<file path="src/rtl/gpr_wb_arbiter.sv">
// Shares the single GPR write port between EXU and LSU writebacks (round-robin on ties),
// tracks registers awaiting a load, and flags decode read hazards.
module gpr_wb_arbiter #(
   parameter  int XLEN = 32,
   parameter  int NREG = 32,
   localparam int RW   = $clog2(NREG)
) (
   input  logic            clk,
   input  logic            rst,
   // Valid/ready: a transfer happens in a cycle where valid && ready; a requester holds
   // rd/wdata stable while valid && !ready. Ready is combinational from the valids and rr_last.
   input  logic            exu_valid_i,
   output logic            exu_ready_o,
   input  logic [RW-1:0]   exu_rd_i,
   input  logic [XLEN-1:0] exu_wdata_i,
   input  logic            lsu_valid_i,
   output logic            lsu_ready_o,
   input  logic [RW-1:0]   lsu_rd_i,
   input  logic [XLEN-1:0] lsu_wdata_i,
   input  logic            sb_set_i,
   input  logic [RW-1:0]   sb_rd_i,
   input  logic [RW-1:0]   dec_rs1_i,
   input  logic [RW-1:0]   dec_rs2_i,
   output logic            hazard_o,
   output logic            rf_we_o,
   output logic [RW-1:0]   rf_rd_o,
   output logic [XLEN-1:0] rf_wdata_o,
   output logic [NREG-1:0] sb_busy_o,
   output logic            dbg_rr_last_o
);

   typedef enum logic {
      REQ_EXU = 1'b0,
      REQ_LSU = 1'b1
   } req_e;

   req_e            rr_last_q, rr_last_d;
   logic            grant_exu, grant_lsu;
   logic            rf_we_q, rf_we_d;
   logic [RW-1:0]   rf_rd_q, rf_rd_d;
   logic [XLEN-1:0] rf_wdata_q, rf_wdata_d;
   logic [NREG-1:0] sb_busy_q, sb_busy_d;
   logic            haz_rs1, haz_rs2;

   // rr_last only records tie outcomes; a lone requester is granted without moving it.
   always_comb begin
      grant_exu = 1'b0;
      grant_lsu = 1'b0;
      rr_last_d = rr_last_q;
      if (!rst) begin
         if (exu_valid_i && lsu_valid_i) begin
            if (rr_last_q == REQ_LSU) begin
               grant_exu = 1'b1;
               rr_last_d = REQ_EXU;
            end else begin
               grant_lsu = 1'b1;
               rr_last_d = REQ_LSU;
            end
         end else begin
            grant_exu = exu_valid_i;
            grant_lsu = lsu_valid_i;
         end
      end
   end

   assign exu_ready_o = grant_exu;
   assign lsu_ready_o = grant_lsu;

   // A granted write to x0 is consumed but never reaches the register file.
   always_comb begin
      rf_we_d    = 1'b0;
      rf_rd_d    = rf_rd_q;
      rf_wdata_d = rf_wdata_q;
      if (grant_exu) begin
         rf_we_d    = (exu_rd_i != '0);
         rf_rd_d    = exu_rd_i;
         rf_wdata_d = exu_wdata_i;
      end else if (grant_lsu) begin
         rf_we_d    = (lsu_rd_i != '0);
         rf_rd_d    = lsu_rd_i;
         rf_wdata_d = lsu_wdata_i;
      end
   end

   // Set is applied after clear so a new load to the same rd stays in flight.
   always_comb begin
      sb_busy_d = sb_busy_q;
      if (grant_lsu) begin
         sb_busy_d[lsu_rd_i] = 1'b0;
      end
      if (sb_set_i && (sb_rd_i != '0)) begin
         sb_busy_d[sb_rd_i] = 1'b1;
      end
      sb_busy_d[0] = 1'b0;
   end

   // The registered write lands at the end of this cycle; the file cannot return it yet.
   always_comb begin
      haz_rs1  = (dec_rs1_i != '0) &&
                 (sb_busy_q[dec_rs1_i] || (rf_we_q && (rf_rd_q == dec_rs1_i)));
      haz_rs2  = (dec_rs2_i != '0) &&
                 (sb_busy_q[dec_rs2_i] || (rf_we_q && (rf_rd_q == dec_rs2_i)));
      hazard_o = haz_rs1 || haz_rs2;
   end

   always_ff @(posedge clk) begin
      if (rst) begin
         rr_last_q  <= REQ_LSU;
         rf_we_q    <= 1'b0;
         rf_rd_q    <= '0;
         rf_wdata_q <= '0;
         sb_busy_q  <= '0;
      end else begin
         rr_last_q  <= rr_last_d;
         rf_we_q    <= rf_we_d;
         rf_rd_q    <= rf_rd_d;
         rf_wdata_q <= rf_wdata_d;
         sb_busy_q  <= sb_busy_d;
      end
   end

   assign rf_we_o       = rf_we_q;
   assign rf_rd_o       = rf_rd_q;
   assign rf_wdata_o    = rf_wdata_q;
   assign sb_busy_o     = sb_busy_q;
   assign dbg_rr_last_o = rr_last_q;

   a_one_grant: assert property (@(posedge clk) !(exu_ready_o && lsu_ready_o));
   a_x0_idle:   assert property (@(posedge clk) !sb_busy_q[0]);

endmodule

</file>
<file path="config.mk">
export PLATFORM = asap7
export DESIGN_NAME = gpr_wb_arbiter
export DESIGN_NICKNAME = d
export VERILOG_FILES = /design/src/rtl/gpr_wb_arbiter.sv
export SDC_FILE = /design/constraint.sdc
export NUM_CORES = 1
export LEC_CHECK = 0
export BUFFER_PORTS_ARGS = -buffer_cell BUFx2_ASAP7_75t_R
export CORE_ASPECT_RATIO = 1.75
export CORE_MARGIN = 3
export CORE_UTILIZATION = 40
export CORNER = TC
export DETAILED_ROUTE_END_ITERATION = 12
export HOLD_SLACK_MARGIN = 8.0
export MAX_ROUTING_LAYER = M5
export PLACE_DENSITY = 0.66
export RECOVER_POWER = 50
export SKIP_LAST_GASP = 1
export SLEW_MARGIN = 10
export SYNTH_ARGS = -nofsm -noshare
export SYNTH_HDL_FRONTEND = slang
export SYNTH_SLANG_ARGS = --single-unit
</file>
<file path="constraint.sdc">
# times in ps, capacitances in fF
create_clock -name clk -period 580 [get_ports clk]
set_clock_uncertainty 20 [all_clocks]
set_input_delay 116 -clock clk [delete_from_list [all_inputs] [get_ports clk]]
set_output_delay 116 -clock clk [all_outputs]
set_load 5 [all_outputs]
</file>
==> impl_metrics.toml, run 1 <==
[cells_and_area]
fillCellCount = 942
layoutNonFillerInstCount = 847
final_core_utilization_pct = 50.3
most_used_cells_in_the_layout_excluding_fill_and_tap_cells = "BUFx2 (169), INVx1 (124), OA211x2 (101)"
layout.cells.most_common = "BUFx2"
final_nets = 814
num_antenna_cells = 0
drive_above_1_share_pct = 45.9
area_growth_pct = 22.6

[placement]
finalWeightedCongestion = 0.622
numPortBuffers = 166
post_placement_worst_setup_slack_ps = 54.1
place_inst = 831
dpl.hpwl_um = 1790

[timing]
fin_ws_ps = 54.7
worstMarginPinSlew_ps = 240
timing.setup.tns_ps = 0
period_minus_slack_ps = 525
timing.final.setup_violations = 0
maxClockFrequency_mhz = 1900
layout_worst_path_cycle_share_pct = 90.6
timing_hold_violations_final = 0
maxSlewHeadroom_pct = 25.1
finalMaxSlewViolations = 0
rsz_0062_raised_after_global_routing = "no"

[synth]
post-synth-top-area-cell = "DFFHQNx1"
synth.yosys.warnings = 1
synth_area_um2 = 64.6
synth_largest_type_area_fraction_pct = 31.6
yosys_register_bits = 70
syn_area_per_cell_um2 = 0.112
syn-instance-count = 575
netlist-cell-type-count = 24
ys_seq_area_share_pct = 31.6
yosys-top-cells-area = "DFFHQNx1 (32%), OA211x2 (18%), NAND2x1 (9.3%)"
synth.net_count = 669

[clocking]
postCtsSetupBuffers = 0
cts_hold_buffers = 0
insertion_delay_ps = 62
cts_htree_levels = 3
tritoncts_buffer_count = 9
clock_tree.buffer_depth = 2
post_cts_resize_count = 0
cts_root_buffer = "BUFx4"
worst_setup_hold_path_clk_slew_ps = 23
tritoncts_num_sinks = 70
clock_tree_from_tritoncts = "done"

[global_route]
grt_overflow_total = 0
grtUsageTotal_pct = 8.85
grt_pass1_vias = 5410
global_route_wire_length_before_repair_um = 3050
largest_net_degree_at_the_start_of_global_routing = 65

[worst_setup_path]
crit_arrival_ps = 389
startpoint = "dec_rs2_i[0]"
crit_fanout = 16
critical_path.startpoint_type = "input pin"
worstPathRequired_ps = 444
reg2reg_setup_slack_ps = 236
r2r_end = "rf_wdata_o[6]"
crit_type = "input pin to primary output"
worstReg2RegStart = "dbg_rr_last_o"
endpoint_kind = "primary output"
ff2ff_path_depth = 5

[worst_hold_path]
min-delay-path-class = "flip-flop to flip-flop"
whs_endpoint = "sb_busy_o[8]"
min_from = "sb_busy_o[8]"
min_path_cells = 2

[power]
power.density_mw_per_mm2 = 4610
p_leak_nw = 67.9
finalPower_uw = 365
worst_vdd_rail_ir_drop_v = 0.00175

[routing]
route.antenna.remaining_nets = 0
drt-vias-per-instance = 6.56
m4WireLength_um = 289
drt-m2-wl_um = 602
route.vias.total = 5559
first_pass_iters = 4
drt_drc_violations_left = 0
drt-wirelength-per-cell_um = 2.48
total_routed_length_um = 2100
dr_wl_m3_um = 1040
drt_first_iter_violations = 187

[status]
run_status = "finished, final reports clean"

[floorplanning]
num_rows = 61
design.die.area_um2 = 356
start_util_pct = 41.0
die-height_um = 22.8
core-area_um2 = 157
die_width_um = 15.6
io_pins = 168

[run]
max_cap_violations = 0
-- metrics by stage --
step,hold slack (ps),area (um2)
3_3_place_gp,45.9,77.4
4_1_cts,46.5,79.3
5_1_grt,48.5,79.2
2_1_floorplan,44.3,64.6
6_report,47.3,79.2
3_5_place_dp,46.3,77.4
-- cells in the mapped netlist --
cell      number
DFFHQNx1      70
AO21x1        40
AND2x2         5
AND4x1         2
OR3x1         19
NOR2x1         6
AO222x2        2
OR5x1          5
BUFx12f        2
INVx2          1
AO32x1         4
TIELOx1        1
BUFx3          2
OA211x2      101
OR2x2          1
BUFx6f         3
AOI21x1       25
AND3x1        13
INVx1        123
XOR2x2         9
OR4x1         14
BUFx2         31
OA21x2        27
NAND2x1       69
-- final cells by class --
| cell class | count | area (um2) | area share, % |
|---|---|---|---|
| multi-input cells | 342 | 35.3 | 44.6 |
| inverters | 124 | 5.42 | 6.85 |
| well taps | 122 | 3.56 | 4.49 |
| flip-flops and latches | 70 | 20.4 | 25.8 |
| clock inverters | 4 | 0.321 | 0.405 |
| clock buffers | 12 | 1.55 | 1.95 |
| repair buffers | 172 | 12.6 | 15.9 |
| tie cells | 1 | 0.0437 | 0.0552 |
-- cells by family (layout without fill, tap and decap cells) --
kind of cell / after synthesis / count (layout) / share of synthesized area [%]
xor gates and xnor gates: 9 / 9 / 2.23
and+or+nand+nor: 134 / 134 / 18.7
buffers and inverters: 162 / 312 / 13.7
DFF: 70 / 70 / 31.6
other: 1 / 1 / 0.0677
AOI/OAI and AO/OA: 199 / 199 / 33.7
-- state kept, by name, indices dropped and copies added, names as in the netlist --
register	cells
rf_wdata_o	32
sb_busy_o	31
rf_rd_o	5
dbg_rr_last_o	1
rf_we_o	1
-- worst max-delay path, cell delays in order --
cell and delay [ps]:
BUFx2 37, INVx1 25, OA211x2 44, OR3x1 29, OA211x2 35, OR4x1 38
AO32x1 32, BUFx2 28
-- where the power goes --
group	internal [mW]	switching (mW)
Combinational	0.0465	0.0547
Sequential	0.151	0.00512
Clock	0.0530	0.0546
Total	0.251	0.114
-- worst max path at each step --
| stage | to | slack [ps] | depth (start not counted) |
|---|---|---|---|
| 4_1_cts | hazard_o | 54 | 8 |
| 2_1_floorplan | hazard_o | 122 | 7 |
| 6_report | hazard_o | 55 | 8 |
| 3_5_place_dp | hazard_o | 54 | 8 |
| 3_3_place_gp | hazard_o | 60 | 8 |
| 5_1_grt | hazard_o | 47 | 8 |
-- metal layers --
| layer | GRT usage, % | part of all wire, % | vias up |
|---|---|---|---|
| M5 | 3.63 | 7.8 | 0 |
| M3 | 14.5 | 50 | 344 |
| M2 | 10.1 | 29 | 2869 |
| M4 | 5.10 | 14 | 99 |
| M6 | - | 0 | 0 |
| M1 | - | - | 2247 |
| M7 | - | 0 | - |
No activity file was read; power rests on OpenSTA's default activity.
==> run 2, diff against run 1 <==
CORE_UTILIZATION = 50   (was 40)
PLACE_DENSITY = 0.79   (was 0.66)
==> impl_metrics.toml, run 2 (synthesis gave the netlist of run 1 again) <==
[routing]
total_routed_length_um = 2000
first_pass_iters = 4
drt_first_iter_violations = 229
drt-vias-per-instance = 6.74
route.antenna.remaining_nets = 0
drt-wirelength-per-cell_um = 2.40
drt_drc_violations_left = 0
route.vias.total = 5611

[timing]
rsz_0062_raised_after_global_routing = "no"
period_minus_slack_ps = 526
timing.setup.tns_ps = 0
finalMaxSlewViolations = 0
timing.final.setup_violations = 0
maxSlewHeadroom_pct = 28.0
fin_ws_ps = 54.1
worstMarginPinSlew_ps = 230
layout_worst_path_cycle_share_pct = 90.7
timing_hold_violations_final = 0
maxClockFrequency_mhz = 1900

[clocking]
tritoncts_num_sinks = 70
post_cts_resize_count = 0
worst_setup_hold_path_clk_slew_ps = 23
cts_hold_buffers = 0
cts_htree_levels = 3
tritoncts_buffer_count = 9
cts_root_buffer = "BUFx4"
insertion_delay_ps = 63
clock_tree.buffer_depth = 2
clock_tree_from_tritoncts = "done"
postCtsSetupBuffers = 0

[global_route]
grtUsageTotal_pct = 9.98
largest_net_degree_at_the_start_of_global_routing = 67
global_route_wire_length_before_repair_um = 2960
grt_overflow_total = 0
grt_pass1_vias = 5492

[worst_setup_path]
critPathMaxStageDelay_ps = 44
crit_type = "input pin to primary output"
critical_path.startpoint_type = "input pin"
endpoint_kind = "primary output"
crit_fanout = 19
crit_arrival_ps = 390
critical_path.cell_chain = "BUFx2 -> INVx1 -> OA211x2 -> OR3x1 -> OA211x2 -> OR4x1 -> AO32x1 -> BUFx2"
worstPathRequired_ps = 444
highest_delay_cell_along_the_critical_path = "OA211x2"

[cells_and_area]
fillCellCount = 724
num_antenna_cells = 0
layout.cells.most_common = "BUFx2"
drive_above_1_share_pct = 45.9
most_used_cells_in_the_layout_excluding_fill_and_tap_cells = "BUFx2 (169), INVx1 (124), OA211x2 (101)"
seqCellArea_um2 = 20.4
area_growth_pct = 21.6
final_nets = 813
area_of_the_multi_input_gates_um2 = 35.3
largest_register_ffs = 32

[floorplanning]
die_width_um = 14.6
die-height_um = 21.0
io_pins = 168
start_util_pct = 51.9
num_rows = 54
design.die.area_um2 = 307
core-area_um2 = 124

[placement]
post_placement_worst_setup_slack_ps = 57.0
dpl.hpwl_um = 1700
finalWeightedCongestion = 0.599
numPortBuffers = 166

[worst_hold_path]
min-delay-path-class = "flip-flop to flip-flop"

[run]
max_cap_violations = 0

[status]
run_status = "finished, final reports clean"

[power]
worst_vdd_rail_ir_drop_v = 0.00116
power.density_mw_per_mm2 = 4520
p_leak_nw = 67.5
[run 2: worst paths after layout]
path	start	endpoint	slack, ps	cells after the start
setup / recovery	dec_rs2_i[0]	hazard_o	54	8
hold / removal	sb_busy_o[28]	sb_busy_o[28]	46	2
setup reg to reg	dbg_rr_last_o	rf_wdata_o[8]	232	6
hold reg to reg	sb_busy_o[28]	sb_busy_o[28]	46	2
[run 2: stage by stage]
stage               hold slack (ps)  total power [mW]  util (%)  instances  cell area (um2)
detailed placement             45.8             0.263      61.9        816             77.0
global placement               45.7             0.261      61.9        816             77.0
floorplan                      44.3             0.237         -        575             64.6
finish                         46.0             0.355      63.2        832             78.6
CTS                            45.9             0.355      63.2        832             78.6
global route                   48.1             0.365      63.2        832             78.6
[run 2: final cells by class]
class | count | area share (%)
tie | 1 | 0.0557
tap | 108 | 4.01
multi-input combinational | 342 | 44.9
inverter | 124 | 6.90
sequential | 70 | 26.0
clock inverter | 4 | 0.445
clock buffer | 12 | 1.67
timing repair buffer | 171 | 16.0
[run 2: worst max-delay path, delay by kind of cell]
family / cells / cell delay, ps
buffers and inverters: 3 / 94
AO/OA/AOI/OAI: 3 / 110
AND/OR/NAND/NOR: 2 / 65
[run 2: layer usage]
metal	up-vias	global-route usage (%)	wire length [um]
M7	-	-	0
M6	0	-	0
M5	0	3.68	157
M4	82	6.80	337
M3	396	16.2	972
M2	2888	11.0	528
M1	2245	-	-
[run 2: power by group]
part	leakage (nW)	internal, mW	switching (mW)	total [mW]
logic	49.8	0.0465	0.0545	0.101
clock network	2.00	0.0434	0.0541	0.0975
registers	15.7	0.151	0.00508	0.156
total	67.5	0.241	0.114	0.355
==> run 3, diff against run 2 <==
RECOVER_POWER = unset   (was 50)
==> impl_metrics.toml, run 3 (synthesis gave the netlist of run 1 again) <==
[floorplanning]
core-area_um2 = 124
die_width_um = 14.6
io_pins = 168
die-height_um = 21.0
design.die.area_um2 = 307
start_util_pct = 51.9
num_rows = 54

[routing]
drt_drc_violations_left = 0
route.antenna.remaining_nets = 0
drt-wirelength-per-cell_um = 2.40
drt_first_iter_violations = 235
drt-vias-per-instance = 6.79
route.vias.total = 5648
m4WireLength_um = 338
drt-m2-wl_um = 526
first_pass_iters = 4
dr_wl_m3_um = 971
total_routed_length_um = 2000

[worst_setup_path]
worstPathRequired_ps = 444
endpoint_kind = "primary output"
critical_path.startpoint_type = "input pin"
critPathMaxStageDelay_ps = 44
reg2reg_setup_slack_ps = 232
highest_delay_cell_along_the_critical_path = "OA211x2"
crit_type = "input pin to primary output"
worstReg2RegStart = "dbg_rr_last_o"
critical_path.cell_chain = "BUFx2 -> INVx1 -> OA211x2 -> OR3x1 -> OA211x2 -> OR4x1 -> AO32x1 -> BUFx2"
crit_arrival_ps = 390
startpoint = "dec_rs2_i[0]"
crit_fanout = 19

[cells_and_area]
num_antenna_cells = 0
area_growth_pct = 21.7
post-route-cell-area_um2 = 78.6
largest_register_ffs = 32
layoutNonFillerInstCount = 832
drive_above_1_share_pct = 46.0
fillCellCount = 724
layout.cells.most_common = "BUFx2"
final_nets = 813
most_used_cells_in_the_layout_excluding_fill_and_tap_cells = "BUFx2 (167), INVx1 (123), OA211x2 (101)"

[clocking]
insertion_delay_ps = 63
cts_htree_levels = 3
post_cts_resize_count = 0
clock_tree.buffer_depth = 2
postCtsSetupBuffers = 0
tritoncts_buffer_count = 9
cts_root_buffer = "BUFx4"
worst_setup_hold_path_clk_slew_ps = 23
tritoncts_num_sinks = 70
clock_tree_from_tritoncts = "done"
cts_hold_buffers = 0

[timing]
maxClockFrequency_mhz = 1900
period_minus_slack_ps = 526
timing.final.setup_violations = 0
fin_ws_ps = 54.2
timing_hold_violations_final = 0
maxSlewHeadroom_pct = 55.0
finalMaxSlewViolations = 0
layout_worst_path_cycle_share_pct = 90.7
worstMarginPinSlew_ps = 144
timing.setup.tns_ps = 0
rsz_0062_raised_after_global_routing = "no"

[placement]
post_placement_worst_setup_slack_ps = 57.0
place_inst = 816
finalWeightedCongestion = 0.599
dpl.hpwl_um = 1700
placed_cell_area_um2 = 77.0
numPortBuffers = 166

[status]
run_status = "finished, final reports clean"

[power]
p_leak_nw = 67.6
worst_vdd_rail_ir_drop_v = 0.00116
power.density_mw_per_mm2 = 4510
finalPower_uw = 355

[global_route]
grtUsageTotal_pct = 9.98
global_route_wire_length_before_repair_um = 2960
grt_pass1_vias = 5492
largest_net_degree_at_the_start_of_global_routing = 67
grt_overflow_total = 0

[run]
max_cap_violations = 0

[worst_hold_path]
min_from = "sb_busy_o[28]"
min-delay-path-class = "flip-flop to flip-flop"
## run 3: cell count changes in the layout (fill, tap and decap cells not counted)
cell and delta:
BUFx2 -2, INVx1 -1, INVx2 +1, BUFx3 +2
## run 3: path summary, 6_finish.rpt
| kind | to | cells past startpoint |
|---|---|---|
| min | sb_busy_o[28] | 2 |
| min reg2reg | sb_busy_o[28] | 2 |
| max | hazard_o | 8 |
| max reg2reg | rf_wdata_o[8] | 6 |
## run 3: per-stage QoR
stage | hold WS, ps | utilization [%]
final | 45.9 | 63.2
after global routing | 48.1 | 63.2
after CTS | 45.9 | 63.2
after detailed placement | 45.8 | 61.9
after global placement | 45.7 | 61.9
after floorplan | 44.3 | -
## run 3: critical path: cells and delay by family
kind                   cells  cell delay, ps
AO/OA/AOI/OAI              3             110
buffers and inverters      3              94
AND/OR/NAND/NOR            2              65
## run 3: area by class of cell
type                       count  area (um2)  share of cell area [%]
multi-input combinational    342        35.3                    44.9
sequential                    70        20.4                    26.0
timing repair buffer         171        12.6                    16.0
inverter                     124        5.44                    6.92
tap                          108        3.15                    4.01
clock buffer                  12        1.31                    1.67
clock inverter                 4       0.350                   0.445
tie                            1      0.0437                  0.0556
## run 3: where the power goes
part | switching [mW] | internal, mW
sequential | 0.00507 | 0.151
clock | 0.0539 | 0.0434
combinational | 0.0546 | 0.0463
## run 3: per-layer routing
layer / vias up / track usage, % / share of wire (%)
M2: 2900 / 11.0 / 26
M5: 0 / 3.68 / 8.1
M7: - / - / 0
M1: 2245 / - / -
M4: 96 / 6.80 / 17
M6: 0 / - / 0
M3: 407 / 16.2 / 49
